[config.mk]
export PLATFORM = ihp-sg13g2
export DESIGN_NAME = id_ex_stage_flat
export DESIGN_NICKNAME = d
export VERILOG_FILES = /design/src/rtl/id_ex_stage_if.sv /design/src/rtl/id_ex_stage.sv /design/src/flat_wrapper.sv
export SDC_FILE = /design/constraint.sdc
export NUM_CORES = 1
export LEC_CHECK = 0
export BUFFER_PORTS_ARGS = -buffer_cell sg13g2_buf_2
export CORE_ASPECT_RATIO = 1.4
export CORE_MARGIN = 20
export CORE_UTILIZATION = 45
export DETAILED_ROUTE_END_ITERATION = 7
export MAX_ROUTING_LAYER = Metal4
export PLACE_DENSITY_LB_ADDON = 0.05
export SETUP_SLACK_MARGIN = 0.2
export SLEW_MARGIN = 10
export SYNTH_ARGS = -nofsm -noshare
export SYNTH_HDL_FRONTEND = slang
export SYNTH_SLANG_ARGS = --single-unit
[constraint.sdc]
create_clock -name clk -period 2.4 [get_ports clk]
set_clock_uncertainty 0.05 [all_clocks]
set_input_delay 0.36 -clock clk [delete_from_list [all_inputs] [get_ports clk]]
set_output_delay 0.36 -clock clk [all_outputs]
set_load 0.005 [all_outputs]
[src/rtl/id_ex_stage_if.sv]
// ---------------------------------------------------------------------------
// id_ex_stage_if
// Bundles the ID/EX pipeline register's datapath and control signals.
//   in_*      : decoded instruction and register-file read data from ID
//   ex_wdata  : result currently produced by EX (forwarding source)
//   wb_*      : write-back port of the register file (forwarding source)
//   hold      : downstream stall, freezes the stage
//   flush     : branch mispredict, kills the instruction held in ID/EX
//   out_*     : registered EX-stage instruction
//   stall_up  : combinational request for fetch/decode to hold their state
// Modports: slave = the pipeline stage, master = the surrounding pipeline.
// ---------------------------------------------------------------------------
interface id_ex_stage_if #(
  parameter int n   = 8,
  parameter int OPW = 4
) ();
  logic           in_valid;
  logic [3:0]     in_raddr1;
  logic [3:0]     in_raddr2;
  logic [n-1:0]   in_rdata1;
  logic [n-1:0]   in_rdata2;
  logic [n-1:0]   in_imm;
  logic [OPW-1:0] in_op;
  logic           in_wen;
  logic           in_is_load;
  logic           in_pred_taken;
  logic [n-1:0]   ex_wdata;
  logic           wb_wen;
  logic [3:0]     wb_waddr;
  logic [n-1:0]   wb_wdata;
  logic           hold;
  logic           flush;
  logic           out_valid;
  logic [n-1:0]   out_a;
  logic [n-1:0]   out_b;
  logic [n-1:0]   out_imm;
  logic [OPW-1:0] out_op;
  logic [3:0]     out_dest;
  logic           out_wen;
  logic           out_is_load;
  logic           out_pred_taken;
  logic           stall_up;

  modport slave (
    input  in_valid, in_raddr1, in_raddr2, in_rdata1, in_rdata2, in_imm,
           in_op, in_wen, in_is_load, in_pred_taken, ex_wdata, wb_wen,
           wb_waddr, wb_wdata, hold, flush,
    output out_valid, out_a, out_b, out_imm, out_op, out_dest, out_wen,
           out_is_load, out_pred_taken, stall_up
  );

  modport master (
    output in_valid, in_raddr1, in_raddr2, in_rdata1, in_rdata2, in_imm,
           in_op, in_wen, in_is_load, in_pred_taken, ex_wdata, wb_wen,
           wb_waddr, wb_wdata, hold, flush,
    input  out_valid, out_a, out_b, out_imm, out_op, out_dest, out_wen,
           out_is_load, out_pred_taken, stall_up
  );
endinterface

[src/rtl/id_ex_stage.sv]
// ---------------------------------------------------------------------------
// id_ex_stage
// ID/EX pipeline register of the picoMIPS pipeline. Captures the decoded
// instruction and its two operands each cycle, forwarding from EX and WB
// because the register file writes on the clock edge but reads
// combinationally. Detects load-use hazards (one bubble), honours downstream
// hold and injects a bubble on a branch-mispredict flush.
// Ports:
//   clk    : clock
//   reset  : synchronous, active-high reset
//   bus    : id_ex_stage_if.slave (see interface header for signal list)
// ---------------------------------------------------------------------------
module id_ex_stage #(
  parameter int n   = 8,
  parameter int OPW = 4
) (
  input  logic         clk,
  input  logic         reset,
  id_ex_stage_if.slave bus
);

  typedef struct packed {
    logic           valid;
    logic [n-1:0]   a;
    logic [n-1:0]   b;
    logic [n-1:0]   imm;
    logic [OPW-1:0] op;
    logic [3:0]     dest;
    logic           wen;
    logic           is_load;
    logic           pred_taken;
  } ex_reg_t;

  ex_reg_t      ex_q;
  logic         ex_src_ok;
  logic         wb_src_ok;
  logic         ex_hit1;
  logic         ex_hit2;
  logic         wb_hit1;
  logic         wb_hit2;
  logic [n-1:0] op_a;
  logic [n-1:0] op_b;
  logic         load_use;

  // Forwarding and hazard detection, all derived from the instruction
  // currently in EX (this stage's own registers) and the WB write port.
  // NOTE: every signal gets a value on every path through this block, so no
  // latch is inferred.
  always_comb begin
    // A load's result is not ready in EX, so it is never an EX forward source;
    // register 0 is hard-wired zero and never forwarded.
    ex_src_ok = ex_q.valid & ex_q.wen & ~ex_q.is_load & (ex_q.dest != 4'd0);
    wb_src_ok = bus.wb_wen & (bus.wb_waddr != 4'd0);

    ex_hit1 = ex_src_ok & (ex_q.dest == bus.in_raddr1);
    ex_hit2 = ex_src_ok & (ex_q.dest == bus.in_raddr2);
    wb_hit1 = wb_src_ok & (bus.wb_waddr == bus.in_raddr1);
    wb_hit2 = wb_src_ok & (bus.wb_waddr == bus.in_raddr2);

    // EX holds the youngest value, so it beats WB.
    op_a = ex_hit1 ? bus.ex_wdata : (wb_hit1 ? bus.wb_wdata : bus.in_rdata1);
    op_b = ex_hit2 ? bus.ex_wdata : (wb_hit2 ? bus.wb_wdata : bus.in_rdata2);

    load_use = bus.in_valid & ex_q.valid & ex_q.is_load & ex_q.wen &
               (ex_q.dest != 4'd0) &
               ((ex_q.dest == bus.in_raddr1) | (ex_q.dest == bus.in_raddr2));
  end

  // A flush kills the stalling instruction's successor anyway, so it
  // releases the upstream stall.
  assign bus.stall_up = ~reset & ~bus.flush & (bus.hold | load_use);

  // NOTE: state registers use non-blocking assignments so every flop samples
  // the pre-edge values regardless of statement order.
  always_ff @(posedge clk) begin
    if (reset) begin
      // NOTE: this is a handful of flops, not a memory, so clearing all of
      // them on reset is cheap and gives a fully defined EX stage.
      ex_q <= '0;
    end else if (bus.flush) begin
      // Only the control bits matter for a killed instruction; the datapath
      // fields simply keep their value.
      ex_q.valid   <= 1'b0;
      ex_q.wen     <= 1'b0;
      ex_q.is_load <= 1'b0;
    end else if (bus.hold) begin
      ex_q <= ex_q;
    end else if (load_use) begin
      // Bubble; the dependent instruction stays in ID via stall_up and picks
      // the load data up from WB next cycle.
      ex_q.valid   <= 1'b0;
      ex_q.wen     <= 1'b0;
      ex_q.is_load <= 1'b0;
    end else begin
      ex_q.valid      <= bus.in_valid;
      ex_q.a          <= op_a;
      ex_q.b          <= op_b;
      ex_q.imm        <= bus.in_imm;
      ex_q.op         <= bus.in_op;
      ex_q.dest       <= bus.in_raddr2;
      ex_q.wen        <= bus.in_wen & bus.in_valid;
      ex_q.is_load    <= bus.in_is_load & bus.in_valid;
      ex_q.pred_taken <= bus.in_pred_taken;
    end
  end

  assign bus.out_valid      = ex_q.valid;
  assign bus.out_a          = ex_q.a;
  assign bus.out_b          = ex_q.b;
  assign bus.out_imm        = ex_q.imm;
  assign bus.out_op         = ex_q.op;
  assign bus.out_dest       = ex_q.dest;
  assign bus.out_wen        = ex_q.wen;
  assign bus.out_is_load    = ex_q.is_load;
  assign bus.out_pred_taken = ex_q.pred_taken;

endmodule
[src/flat_wrapper.sv]
// flat-port wrapper written by rule: the top's interface ports become plain ports
module id_ex_stage_flat 
#(
  parameter int n   = 8,
  parameter int OPW = 4
)
  (clk, reset, bus_in_valid, bus_in_raddr1, bus_in_raddr2, bus_in_rdata1, bus_in_rdata2, bus_in_imm, bus_in_op, bus_in_wen, bus_in_is_load, bus_in_pred_taken, bus_ex_wdata, bus_wb_wen, bus_wb_waddr, bus_wb_wdata, bus_hold, bus_flush, bus_out_valid, bus_out_a, bus_out_b, bus_out_imm, bus_out_op, bus_out_dest, bus_out_wen, bus_out_is_load, bus_out_pred_taken, bus_stall_up);
  id_ex_stage_if #(.n(n), .OPW(OPW)) bus_i ();
  input  logic clk;
  input  logic reset;
  input wire logic [$bits(bus_i.in_valid)-1:0] bus_in_valid;
  input wire logic [$bits(bus_i.in_raddr1)-1:0] bus_in_raddr1;
  input wire logic [$bits(bus_i.in_raddr2)-1:0] bus_in_raddr2;
  input wire logic [$bits(bus_i.in_rdata1)-1:0] bus_in_rdata1;
  input wire logic [$bits(bus_i.in_rdata2)-1:0] bus_in_rdata2;
  input wire logic [$bits(bus_i.in_imm)-1:0] bus_in_imm;
  input wire logic [$bits(bus_i.in_op)-1:0] bus_in_op;
  input wire logic [$bits(bus_i.in_wen)-1:0] bus_in_wen;
  input wire logic [$bits(bus_i.in_is_load)-1:0] bus_in_is_load;
  input wire logic [$bits(bus_i.in_pred_taken)-1:0] bus_in_pred_taken;
  input wire logic [$bits(bus_i.ex_wdata)-1:0] bus_ex_wdata;
  input wire logic [$bits(bus_i.wb_wen)-1:0] bus_wb_wen;
  input wire logic [$bits(bus_i.wb_waddr)-1:0] bus_wb_waddr;
  input wire logic [$bits(bus_i.wb_wdata)-1:0] bus_wb_wdata;
  input wire logic [$bits(bus_i.hold)-1:0] bus_hold;
  input wire logic [$bits(bus_i.flush)-1:0] bus_flush;
  output wire logic [$bits(bus_i.out_valid)-1:0] bus_out_valid;
  output wire logic [$bits(bus_i.out_a)-1:0] bus_out_a;
  output wire logic [$bits(bus_i.out_b)-1:0] bus_out_b;
  output wire logic [$bits(bus_i.out_imm)-1:0] bus_out_imm;
  output wire logic [$bits(bus_i.out_op)-1:0] bus_out_op;
  output wire logic [$bits(bus_i.out_dest)-1:0] bus_out_dest;
  output wire logic [$bits(bus_i.out_wen)-1:0] bus_out_wen;
  output wire logic [$bits(bus_i.out_is_load)-1:0] bus_out_is_load;
  output wire logic [$bits(bus_i.out_pred_taken)-1:0] bus_out_pred_taken;
  output wire logic [$bits(bus_i.stall_up)-1:0] bus_stall_up;
  assign bus_i.in_valid = bus_in_valid;
  assign bus_i.in_raddr1 = bus_in_raddr1;
  assign bus_i.in_raddr2 = bus_in_raddr2;
  assign bus_i.in_rdata1 = bus_in_rdata1;
  assign bus_i.in_rdata2 = bus_in_rdata2;
  assign bus_i.in_imm = bus_in_imm;
  assign bus_i.in_op = bus_in_op;
  assign bus_i.in_wen = bus_in_wen;
  assign bus_i.in_is_load = bus_in_is_load;
  assign bus_i.in_pred_taken = bus_in_pred_taken;
  assign bus_i.ex_wdata = bus_ex_wdata;
  assign bus_i.wb_wen = bus_wb_wen;
  assign bus_i.wb_waddr = bus_wb_waddr;
  assign bus_i.wb_wdata = bus_wb_wdata;
  assign bus_i.hold = bus_hold;
  assign bus_i.flush = bus_flush;
  assign bus_out_valid = bus_i.out_valid;
  assign bus_out_a = bus_i.out_a;
  assign bus_out_b = bus_i.out_b;
  assign bus_out_imm = bus_i.out_imm;
  assign bus_out_op = bus_i.out_op;
  assign bus_out_dest = bus_i.out_dest;
  assign bus_out_wen = bus_i.out_wen;
  assign bus_out_is_load = bus_i.out_is_load;
  assign bus_out_pred_taken = bus_i.out_pred_taken;
  assign bus_stall_up = bus_i.stall_up;
  id_ex_stage #(.n(n), .OPW(OPW)) u_core (.clk(clk), .reset(reset), .bus(bus_i));
endmodule
Yosys cells after proc, flatten, opt, wreduce, memory -nomap -nowiden
Index checks and enable logic that the tools add are counted.
{"block": "totals", "ff_bits": 36, "output_inout_bits": 37, "wordCells": 47}
{"block": "op_classes", "n_eq_ne": 4, "n_mux": 6, "n_bitwise": 24, "reduce_logical": 4}
{"op": "$mux W8", "count": 4}
{"op": "$and A1 B1 Y1", "count": 17}
{"op": "$eq A4 B4 Y1", "count": 4}
{"op": "$reduce_bool A4 Y1", "count": 2}
{"op": "$not A1 Y1", "count": 5}
{"op": "$reduce_and A3 Y1", "count": 1}
{"op": "$mux W2", "count": 1}
{"op": "$or A1 B1 Y1", "count": 2}
{"op": "$reduce_or A2 Y1", "count": 1}
{"op": "$mux W1", "count": 1}

Longest topological paths before layout
Gate-level depths: netlist of the first run.
{"block": "depth", "depth_word": 7, "ltp_mapped": 7, "ltp_nobuf": 5}

Worst setup path before layout of the first run
Ideal clock, no wire load.
{"block": "synth_timing", "path_kind": "input to output", "startpoint": "input bus_in_raddr1[0]", "endpoint": "output bus_stall_up", "arrival_time_ns": 1.093, "t_required_ns": 1.990, "path_slack_ns": 0.897, "cell_stages": 6, "path_buffers": 1, "cell_sequence": "xnor2_1 -> nand4_1 -> a21oi_2 -> buf_1 -> nor2_1 -> nor3_1"}
{"block": "synth_between", "elab_chain_cells": 5}
{"item": "start: declaration", "line": "flat_wrapper.sv:12", "rtl": "input wire logic [$bits(bus_i.in_raddr1)-1:0] bus_in_raddr1;"}
{"item": "$eq A4 B4 Y1", "line": "id_ex_stage.sv:66", "rtl": "((ex_q.dest == bus.in_raddr1) | (ex_q.dest == bus.in_raddr2));"}
{"item": "$or A1 B1 Y1", "line": "id_ex_stage.sv:66"}
{"item": "$and A1 B1 Y1", "line": "id_ex_stage.sv:65", "rtl": "(ex_q.dest != 4'd0) &"}
{"item": "$or A1 B1 Y1", "line": "id_ex_stage.sv:71", "rtl": "assign bus.stall_up = ~reset & ~bus.flush & (bus.hold | load_use);"}
{"item": "$and A1 B1 Y1", "line": "id_ex_stage.sv:71"}
{"item": "end: declaration", "line": "flat_wrapper.sv:36", "rtl": "output wire logic [$bits(bus_i.stall_up)-1:0] bus_stall_up;"}
Every way passes these cells.

Worst setup path after layout of the first run
{"block": "layout_timing", "startpoint": "register u_core.ex_q, in the netlist u_core.bus.out_dest[0]", "endpoint": "output bus_stall_up"}
{"block": "layout_between", "elab_chain_cells": 5, "elab_cells_between_ends": 8, "cone_classes": "2 x eq/ne; 5 x bitwise; 1 x reduce/logical"}
{"item": "start: declaration", "line": "id_ex_stage.sv:34", "rtl": "ex_reg_t ex_q;"}
{"item": "start signal: assignment", "line": "id_ex_stage.sv:87", "rtl": "ex_q <= ex_q;"}
{"item": "$eq A4 B4 Y1 or $reduce_bool A4 Y1 (tied branches)", "line": "id_ex_stage.sv:66, id_ex_stage.sv:65"}
{"item": "$or A1 B1 Y1 or $and A1 B1 Y1 (tied branches)", "line": "id_ex_stage.sv:66, id_ex_stage.sv:64"}
{"item": "$and A1 B1 Y1 (*)", "line": "id_ex_stage.sv:65"}
{"item": "$or A1 B1 Y1 (*)", "line": "id_ex_stage.sv:71"}
{"item": "$and A1 B1 Y1 (*)", "line": "id_ex_stage.sv:71"}
Mark *: on every way between the ends. The rest lies on a longest branch, timed or not.

==> metrics.yaml, run 1 <==
outcome: "finished clean"
post-route-min-period_ps: 1670
clk_pin_slew_ps: 40
muxShareOfSynthArea_pct: 0
grt_pass1_vias: 2518
vias: 2381
n_antenna_cell: 0
ant_nets: 0
cts.path.max_buffers: 2
gp_congestion: 0.706
synth_cells: 264
worstSetupPathType: "reg2out"
ys_seq_elements: 36
worst_slew_pin_slew_ps: 304
rows: 29
yosysUniqueCellTypes: 26
rsz0062_at_grt: "no"
place_hpwl_mm: 9.02
core_um2: 8790
fmax_ghz: 0.599
tap_cells: 0
io_buffers: 101
slew_viol_final: 0
avgSynthCellArea_um2: 15.5
vias_per_cell: 5.68
drt-total-wl_mm: 11.1
power-per-cell-area_nw_per_um2: 240
die_area_um2: 18400
post-route-drc-count: 0
drv_fanout: 0
nNetsFinal: 482
drive_gt1_share_pct: 27.7
cts_max_level: 3
grt_pass1_wl_mm: 16.5
clockRootBuffer: "buf_4"
fin_util_pct: 62.0
p_leak_nw: 225
cts_resized: 0
antenna_found_initial: 0
rr_worst_depth: 7
drt_iter0_drc: 102
worst_ep_arrival_time_ps: 1260
postCtsHoldBufs: 0
grt_max_degree: 9
post_drt_wl_per_cell_um: 26.4
synthXorXnorAreaFrac_pct: 5.67
ys_seq_area_share_pct: 43.1
dr.pass1.iters: 4
io_pins: 102
maxCapViolCount: 0
critPathCaptureType: "output pin"
fp.dieH_um: 153
gr-total-overflow: 0
area_growth_pct: 33.1
initial_core_util_pct: 46.6
clkSinkCount: 36
cts_inserted_buffers: 9
hp-class: "in2reg"
synth-compound-area-share_pct: 21.8
yosys_warnings: 1
peakVddDrop_uv: 4770
worst_slack_ps: 730
die_width_um: 121
min_period_over_period_pct: 69.6
cp_data_required_time_ps: 1990
tns_ps: 0
clk_latency_ps: 230
hold_violations: 0
relSlewSlack_pct: 87.9
post-place-ws_ps: 730
grt_usage_pct: 11.5
crit_fanout: 6
yosys.area_share.simple_pct: 25.0
hold_depth: 2
synth_comb_area_leader: "simple AND/OR/NAND/NOR gates"
start_kind: "flip-flop"
cts_tree: "built"
syn_area_um2: 4100
post-cts-setup-buffers: 0
setup_viol: 0
stage by stage:
stage | power, mW | area (µm²) | hold slack [ps] | std cells
3_3_place_gp | 1.03 | 5300 | 247 | 406
4_1_cts | 1.32 | 5450 | 234 | 419
2_1_floorplan | 0.944 | 4350 | 243 | 299
3_5_place_dp | 1.03 | 5300 | 253 | 406
5_1_grt | 1.36 | 5450 | 234 | 419
6_report | 1.31 | 5450 | 250 | 419
power breakdown:
part,total (mW),internal (mW),switching (mW)
combinational,0.166,0.0830,0.0828
clock,0.289,0.142,0.147
sequential,0.853,0.843,0.0107
cell usage after synthesis:
cell type	n	area share [%]
nor2_1	3	0.53
and2_1	12	2.7
nor2b_1	18	4.0
nor4_1	2	0.53
nand2_1	1	0.18
nand4_1	3	0.80
nor4_2	2	1.1
o21ai_1	49	11
nand3_1	33	7.3
and4_1	2	0.71
a221oi_1	16	5.7
a21oi_2	1	0.35
buf_1	17	3.0
buf_2	6	1.3
xor2_1	8	2.8
a21o_1	1	0.31
a22oi_1	3	0.79
dfrbpq_1	36	43
nand3b_1	16	5.0
a21oi_1	17	3.8
nor3_1	4	0.89
xnor2_1	8	2.8
tiehi	1	0.18
nor3_2	1	0.40
or2_1	2	0.44
nand2_2	2	0.53
flip-flops by register name, summed over array words and instances, names as in the netlist:
name and cells:
u_core.bus.out_a 8, u_core.bus.out_imm 8, u_core.bus.out_wen 1, u_core.bus.out_dest 4, u_core.bus.out_b 8, u_core.bus.out_op 4
u_core.bus.out_is_load 1, u_core.bus.out_pred_taken 1, u_core.bus.out_valid 1
final cells by class:
cell class / count / area (µm²)
timing repair buffer: 130 / 1130
multi-input combinational: 204 / 2150
tie: 36 / 261
clock buffer: 9 / 131
sequential: 36 / 1760
fill: 528 / 3340
clock inverter: 4 / 21.8
worst max-delay path: stages, from the launching register on:
cell      delay, ps
dfrbpq_1        250
xnor2_1         140
nand4_1         210
a21oi_2         180
nor2_1           60
nor3_1          100
buf_2           110
routing by layer:
layer	vias up	wire length, µm	share of wire (%)	track usage (%)
Metal1	1276	-	-	-
Metal4	0	480	4.3	0
Metal5	-	0	0	-
Metal3	80	4610	42	12.2
Metal2	1025	5980	54	22.1
cells by family after synthesis:
kind of cell | count (synthesis)
other cells | 1
flops | 36
simple gates | 101
compound gates | 87
buf+inv | 23
xor+xnor | 16
worst paths after layout:
| kind | slack [ps] | to | from |
|---|---|---|---|
| setup / recovery | 730 | bus_stall_up | u_core.bus.out_dest[0]$_SDFFE_PP0P_ |
| hold / removal | 250 | u_core.bus.out_valid$_SDFFE_PP0N_ | bus_flush |
| setup reg to reg | 820 | u_core.bus.out_op[1]$_SDFFE_PP0P_ | u_core.bus.out_dest[1]$_SDFFE_PP0P_ |
| hold reg to reg | 260 | u_core.bus.out_op[0]$_SDFFE_PP0P_ | u_core.bus.out_op[0]$_SDFFE_PP0P_ |
cells in the final DEF, fill, tap and decap left out:
cell / synthesis / final
nand2_2: 2 / 2
o21ai_1: 49 / 49
nor2_1: 3 / 3
buf_1: 17 / 29
nor2b_1: 18 / 18
a21oi_1: 17 / 17
nor3_1: 4 / 4
and4_1: 2 / 2
nand4_1: 3 / 3
tiehi: 1 / 36
nor4_1: 2 / 2
xor2_1: 8 / 8
a221oi_1: 16 / 16
nor3_2: 1 / 1
nand3b_1: 16 / 16
a21oi_2: 1 / 1
nor4_2: 2 / 2
and2_1: 12 / 12
buf_4: 0 / 9
dfrbpq_1: 36 / 36
buf_2: 6 / 101
a22oi_1: 3 / 3
or2_1: 2 / 2
nand3_1: 33 / 33
inv_1: 0 / 4
xnor2_1: 8 / 8
a21o_1: 1 / 1
nand2_1: 1 / 1
Power figures use the tool's default switching activity.
==> run 2: changes to the inputs <==
--- a/config.mk
+++ b/config.mk
@@ -5,6 +5,7 @@
 export SDC_FILE = /design/constraint.sdc
 export NUM_CORES = 1
 export LEC_CHECK = 0
+export ABC_AREA = 1
 export BUFFER_PORTS_ARGS = -buffer_cell sg13g2_buf_2
 export CORE_ASPECT_RATIO = 1.4
 export CORE_MARGIN = 20
==> constraint.sdc (replaced) <==
create_clock -name clk -period 1.5 [get_ports clk]
set_clock_uncertainty 0.05 [all_clocks]
set_input_delay 0.225 -clock clk [delete_from_list [all_inputs] [get_ports clk]]
set_output_delay 0.225 -clock clk [all_outputs]
set_load 0.005 [all_outputs]
==> run 2 against run 1 <==
Net effect: critical path depth increased by 4; register-to-register slack lost 660 ps; flip-flop and latch count unchanged; via count up 14%; sequential power increased by 63%; synthesized cell count up 47%; first-iteration DRC count grew 38%; utilization is 4.3 points higher; count of clock-buffer cells in the layout unchanged; hold slack got worse by 110 ps; cell count increased by 38%; combinational power rose to 2.5 times the previous value.
==> metrics.yaml, run 2 <==
outcome: "finished clean"
place_hpwl_mm: 9.33  # +3.5%
grt_max_degree: 9  # unchanged
setup.worst_path.start: "u_core.bus.out_dest[2]$_SDFFE_PP0P_"
fillers: 582  # +10%
die_width_um: 126  # +4.6%
die_area_um2: 20300  # +9.9%
layout_common_cells: "buf_2 (104), nand2_1 (86), inv_1 (68)"
regToRegStartpoint: "u_core.bus.out_dest[3]$_SDFFE_PP0P_"
core_um2: 10100  # +15%
avgSynthCellArea_um2: 12.0  # -23%
grt_pass1_wl_mm: 17.5  # +5.7%
drv_fanout: 0  # unchanged
synth-main-ff-cell: "dfrbpq_1"
synthTopCellsByArea: "dfrbpq_1 (38%), nand2_1 (17%), nor2_1 (8.4%), inv_1 (7.7%), nand3_1 (6.6%)"
io_buffers: 101  # unchanged
post-place-ws_ps: -55.4  # -786 ps
drt_iter0_drc: 141  # +38%
ys_seq_area_share_pct: 37.7  # -5.3 points
drt-total-wl_mm: 11.3  # +2.6%
cts_max_level: 3  # unchanged
dr.pass1.iters: 4  # unchanged
hold_violations: 0  # unchanged
p_leak_nw: 244  # +8.4%
cts_inserted_buffers: 9  # unchanged
start_kind: "flip-flop"
relSlewSlack_pct: 90.6  # +2.7 points
synth_cells: 389  # +47%
peakVddDrop_uv: 6100  # +28%
hp-class: "in2reg"
clkSinkCount: 36  # unchanged
crit_end: "bus_stall_up"
final_cell_area_um2: 6680  # +23%
rsz0062_at_grt: "yes"
crit_fanout: 4  # -2
fp.dieH_um: 161  # +5.1%
syn_area_um2: 4680  # +14%
rr_worst_depth: 13  # +6
worstSetupPathType: "reg2out"
dpl-instance-area_um2: 5990  # +13%
yosys_warnings: 1  # unchanged
antenna_found_initial: 0  # unchanged
yosysMostFrequentCell: "nand2_1"
layout_commonest_cell: "buf_2"
io_pins: 102  # unchanged
rows: 31  # +6.9%
tns_ps: 0  # unchanged
clk_latency_ps: 220  # about the same
fmax_ghz: 0.743
worst_slack_ps: 155  # -576 ps
nNetsFinal: 640  # +33%
clk_pin_slew_ps: 40  # about the same
slew_viol_final: 0  # unchanged
power-per-cell-area_nw_per_um2: 340  # +41%
maxCapViolCount: 0  # unchanged
n_antenna_cell: 0  # unchanged
metal4WireLength_um: 237  # -51%
gr-total-overflow: 0  # unchanged
gp_congestion: 0.667  # -5.5%
fin_util_pct: 66.4  # +4.3 points
synth_top_cell_by_area: "dfrbpq_1"
synth_commonest_cells: "nand2_1 (108), inv_1 (66), nor2_1 (54)"
r2r_end: "u_core.bus.out_a[5]$_SDFFE_PP0P_"
initial_core_util_pct: 46.4  # -0.16 points
min_period_over_period_pct: 89.7
wl_metal3_mm: 4.38  # -4.9%
yosysUniqueCellTypes: 19  # -27%
cts.path.max_buffers: 2  # unchanged
vias_per_cell: 4.69  # -18%
ant_nets: 0  # unchanged
grt_pass1_vias: 2770  # +10%
cts_tree: "built"
whs_ps: 140  # -110 ps
vias: 2704  # +14%
grt_usage_pct: 10.9  # -0.54 points
worst_ep_arrival_time_ps: 1070  # -190 ps
multi_input_area_um2: 2490  # +16%
tap_cells: 0  # unchanged
synth_top_area_share_pct: 37.7  # -5.3 points
worst_slew_pin_slew_ps: 237  # -67.0 ps
wl_metal2_mm: 6.73  # +13%
post_drt_wl_per_cell_um: 19.7  # -26%
area_growth_pct: 42.9
r2r_setup_slack_ps: 160  # -660 ps
setup_viol: 0  # unchanged
layout.area.seq_um2: 1770  # +0.41%
post-route-drc-count: 0  # unchanged
clockRootBuffer: "buf_4"
cp_data_required_time_ps: 1220  # -770 ps
ys_seq_elements: 36  # unchanged
post-route-min-period_ps: 1350
critPathCaptureType: "output pin"
drive_gt1_share_pct: 36.7  # +9.1 points
run 2: cell types whose count changed in the layout (fill, tap and decap cells not counted), sizes merged, moves of 4 or more:
cell / previous run / this run
nand2: 3 / 118
nor2: 3 / 78
inv: 4 / 73
o21ai: 49 / 0
buf: 139 / 163
nor2b: 18 / 0
a221oi: 16 / 0
nand3b: 16 / 0
nand4: 3 / 19
a21oi: 18 / 4
and2: 12 / 0
nor3: 5 / 0
nor4: 4 / 0
run 2: metrics by stage:
stage / cells / total power, mW
finish: 577 / 2.27
global route: 577 / 2.40
CTS: 572 / 2.23
detailed placement: 554 / 1.76
global placement: 554 / 1.75
floorplan: 424 / 1.60
run 2: worst min-delay path by stage:
| stage | from | endpoint | slack, ps | cells after the start |
|---|---|---|---|---|
| global route | bus_in_wen | u_core.bus.out_wen$_SDFFE_PP0N_ | 110 | 3 |
| global placement | u_core.bus.out_imm[2]$_SDFFE_PP0P_ | u_core.bus.out_imm[2]$_SDFFE_PP0P_ | 240 | 2 |
| CTS | bus_in_is_load | u_core.bus.out_is_load$_SDFFE_PP0N_ | 120 | 3 |
| detailed placement | u_core.bus.out_imm[2]$_SDFFE_PP0P_ | u_core.bus.out_imm[2]$_SDFFE_PP0P_ | 250 | 2 |
| finish | bus_in_is_load | u_core.bus.out_is_load$_SDFFE_PP0N_ | 140 | 3 |
| floorplan | u_core.bus.out_imm[1]$_SDFFE_PP0P_ | u_core.bus.out_imm[1]$_SDFFE_PP0P_ | 240 | 2 |
run 2: kinds of logic after synthesis:
group	Yosys count	share of synthesized area [%]
buffers and inverters	83	12.2
other	1	0.155
DFF	36	37.7
xor gates and xnor gates	16	4.97
AOI/OAI and AO/OA	4	0.893
and+or+nand+nor	249	44.1
run 2: routing by layer:
metal / track usage, % / part of all wire, %
Metal4: 0 / 2.1
Metal2: 21.6 / 59
Metal3: 11.2 / 39
Metal5: - / 0
run 2: cell type report:
type                    instances  share of cell area, %
flip-flops and latches         36                   26.5
clock buffers                   9                   1.95
repair buffers                154                   24.1
tie cells                      36                   3.91
multi-input cells             269                   37.3
inverters                      69                   5.92
clock inverters                 4                  0.326
run 2: repair_timing:
action	in CTS	in global routing
cloned	0	0
hold buffers	0	0
setup buffers	5	5
resized for setup	14	67
pin swaps	4	24
setup endpoints to repair	34	33
run 2: critical path: stages, from the launching register on:
cell,delay [ps]
dfrbpq_2,210
xor2_1,100
nor2_1,90
nand2_2,60
nand2_2,40
nand2_2,60
buf_8,80
nand2_2,30
inv_2,40
nor2_2,40
buf_2,80
run 2: where the power goes:
group,internal (mW),switching (mW)
Clock,0.228,0.232
Sequential,1.37,0.0235
Combinational,0.208,0.210
Total,1.80,0.466
==> run 3: changes to the inputs <==
==> constraint.sdc (replaced) <==
create_clock -name clk -period 1.6 [get_ports clk]
set_clock_uncertainty 0.05 [all_clocks]
set_input_delay 0.24 -clock clk [delete_from_list [all_inputs] [get_ports clk]]
set_output_delay 0.24 -clock clk [all_outputs]
set_load 0.005 [all_outputs]
==> run 3 against run 2 <==
Net effect: hold slack improved by 7.8 ps; design area is 8.4% lower; register-to-register slack improved by 130 ps; sequential power fell by 6%; largest cell class unchanged; highest routed layer unchanged.
==> metrics.yaml, run 3 (synthesis results as in run 2) <==
area_growth_pct: 30.8
gp_congestion: 0.678  # +1.6%
cts_tree: "built"
die_width_um: 126  # unchanged
place_hpwl_mm: 9.04  # -3.2%
post-place-ws_ps: 192  # +247 ps
outcome: "finished clean"
core_um2: 10100  # unchanged
rr_worst_depth: 12  # -1
drt_iter0_drc: 130  # -7.8%
drv_fanout: 0  # unchanged
post-route-min-period_ps: 1350
worst_slack_ps: 250  # +95.7 ps
tns_ps: 0  # unchanged
clk_latency_ps: 230  # about the same
wl_metal3_mm: 4.55  # +3.9%
worstPathCellList: "xnor2_1 > inv_1 > nor2_2 > nand2_2 > nand2_2 > nand2_2 > nand2_2 > inv_2 > nor2_2 > buf_2"
fmax_ghz: 0.741
setup_viol: 0  # unchanged
wl_metal2_mm: 6.11  # -9.2%
crit_fanout: 5  # +1
vias_per_cell: 4.79  # +2.2%
start_kind: "flip-flop"
io_pins: 102  # unchanged
cp_data_required_time_ps: 1310  # +90 ps
power-per-cell-area_nw_per_um2: 338  # -0.57%
slew_viol_final: 0  # unchanged
gr-total-overflow: 0  # unchanged
clkSinkCount: 36  # unchanged
tap_cells: 0  # unchanged
whs_ps: 148  # +7.82 ps
drive_gt1_share_pct: 30.4  # -6.3 points
post_drt_wl_per_cell_um: 19.5  # -0.81%
cts.path.max_buffers: 2  # unchanged
cpMaxStageDelayCell: "dfrbpq_2"
rows: 31  # unchanged
min_period_over_period_pct: 84.4
hold_depth: 3  # unchanged
grt_max_degree: 9  # unchanged
ant_nets: 0  # unchanged
grt_usage_pct: 10.4  # -0.52 points
dr.pass1.iters: 4  # unchanged
drt-total-wl_mm: 10.8  # -4.4%
clk_pin_slew_ps: 40  # about the same
fin_util_pct: 60.8  # -5.6 points
vias: 2662  # -1.6%
layout_commonest_cell: "buf_2"
worst_slew_pin_slew_ps: 192  # -45.2 ps
crit_path_frequent_cell: "nand2_2"
n_antenna_cell: 0  # unchanged
critPathCaptureType: "output pin"
rsz0062_at_grt: "yes"
post-route-drc-count: 0  # unchanged
peakVddDrop_uv: 3370  # -45%
p_leak_nw: 269  # +10%
maxCapViolCount: 0  # unchanged
clockRootBuffer: "buf_4"
io_buffers: 101  # unchanged
antenna_found_initial: 0  # unchanged
max_stage_delay_ps: 220  # about the same
metal4WireLength_um: 183  # -23%
total_power_mw: 2.07  # -9.0%
cts_max_level: 3  # unchanged
hold_violations: 0  # unchanged
fp.dieH_um: 161  # unchanged
initial_core_util_pct: 46.4  # unchanged
die_area_um2: 20300  # unchanged
layout_common_cells: "buf_2 (108), nand2_1 (106), inv_1 (69)"
hp-class: "in2reg"
grt_pass1_vias: 2730  # -1.4%
nNetsFinal: 619  # -3.3%
highest_layer: "Metal4"
postCtsHoldBufs: 0  # unchanged
relSlewSlack_pct: 92.4  # +1.8 points
cts_inserted_buffers: 9  # unchanged
worstSetupPathType: "reg2out"
grt_pass1_wl_mm: 16.8  # -4.0%
worst_ep_arrival_time_ps: 1060  # about the same
run 3: changes by cell type in the layout (fill, tap and decap cells not counted), sizes merged:
cell	delta
buf	-21
run 3: layout make-up:
cell class                 instances  area [µm²]
clock inverter                     4        21.8
tie                               36         261
sequential                        36        1770
fill                             615        3950
inverter                          69         394
multi-input combinational        269        2360
timing repair buffer             133        1180
clock buffer                       9         131
run 3: final timing paths:
kind	startpoint	endpoint	slack (ps)
min reg2reg	u_core.bus.out_op[0]$_SDFFE_PP0P_	u_core.bus.out_op[0]$_SDFFE_PP0P_	250
max reg2reg	u_core.bus.out_dest[1]$_SDFFE_PP0P_	u_core.bus.out_b[0]$_SDFFE_PP0P_	290
min	bus_in_is_load	u_core.bus.out_is_load$_SDFFE_PP0N_	150
max	u_core.bus.out_dest[1]$_SDFFE_PP0P_	bus_stall_up	250
run 3: critical path: cells and delay by family, from the launching register on:
| kind | cells | cell delay [ps] |
|---|---|---|
| buffers and inverters | 3 | 180 |
| AND/OR/NAND/NOR | 6 | 340 |
| XOR/XNOR | 1 | 100 |
| flip-flops | 1 | 220 |
run 3: repair_timing:
action                                  CTS  global route
setup buffers                             1             5
resized for setup                         4            15
endpoints found under the setup margin    4            25
pin swaps                                 1             4
endpoints found under the hold margin     0             0
gates cloned                              0             0
run 3: where the power goes:
part / internal [mW] / switching (mW)
logic: 0.153 / 0.173
clock network: 0.214 / 0.220
registers: 1.28 / 0.0235
total: 1.65 / 0.417
run 3: layer usage:
metal,track usage (%),vias up
Metal1,-,1501
Metal2,19.9,1128
Metal3,11.0,33
Metal4,0.162,0
Metal5,-,-
run 3: stage by stage:
step / instances / instance area, µm²
CTS: 551 / 6040
global route: 556 / 6120
global placement: 537 / 5870
detailed placement: 537 / 5870
finish: 556 / 6120
floorplan: 424 / 4930
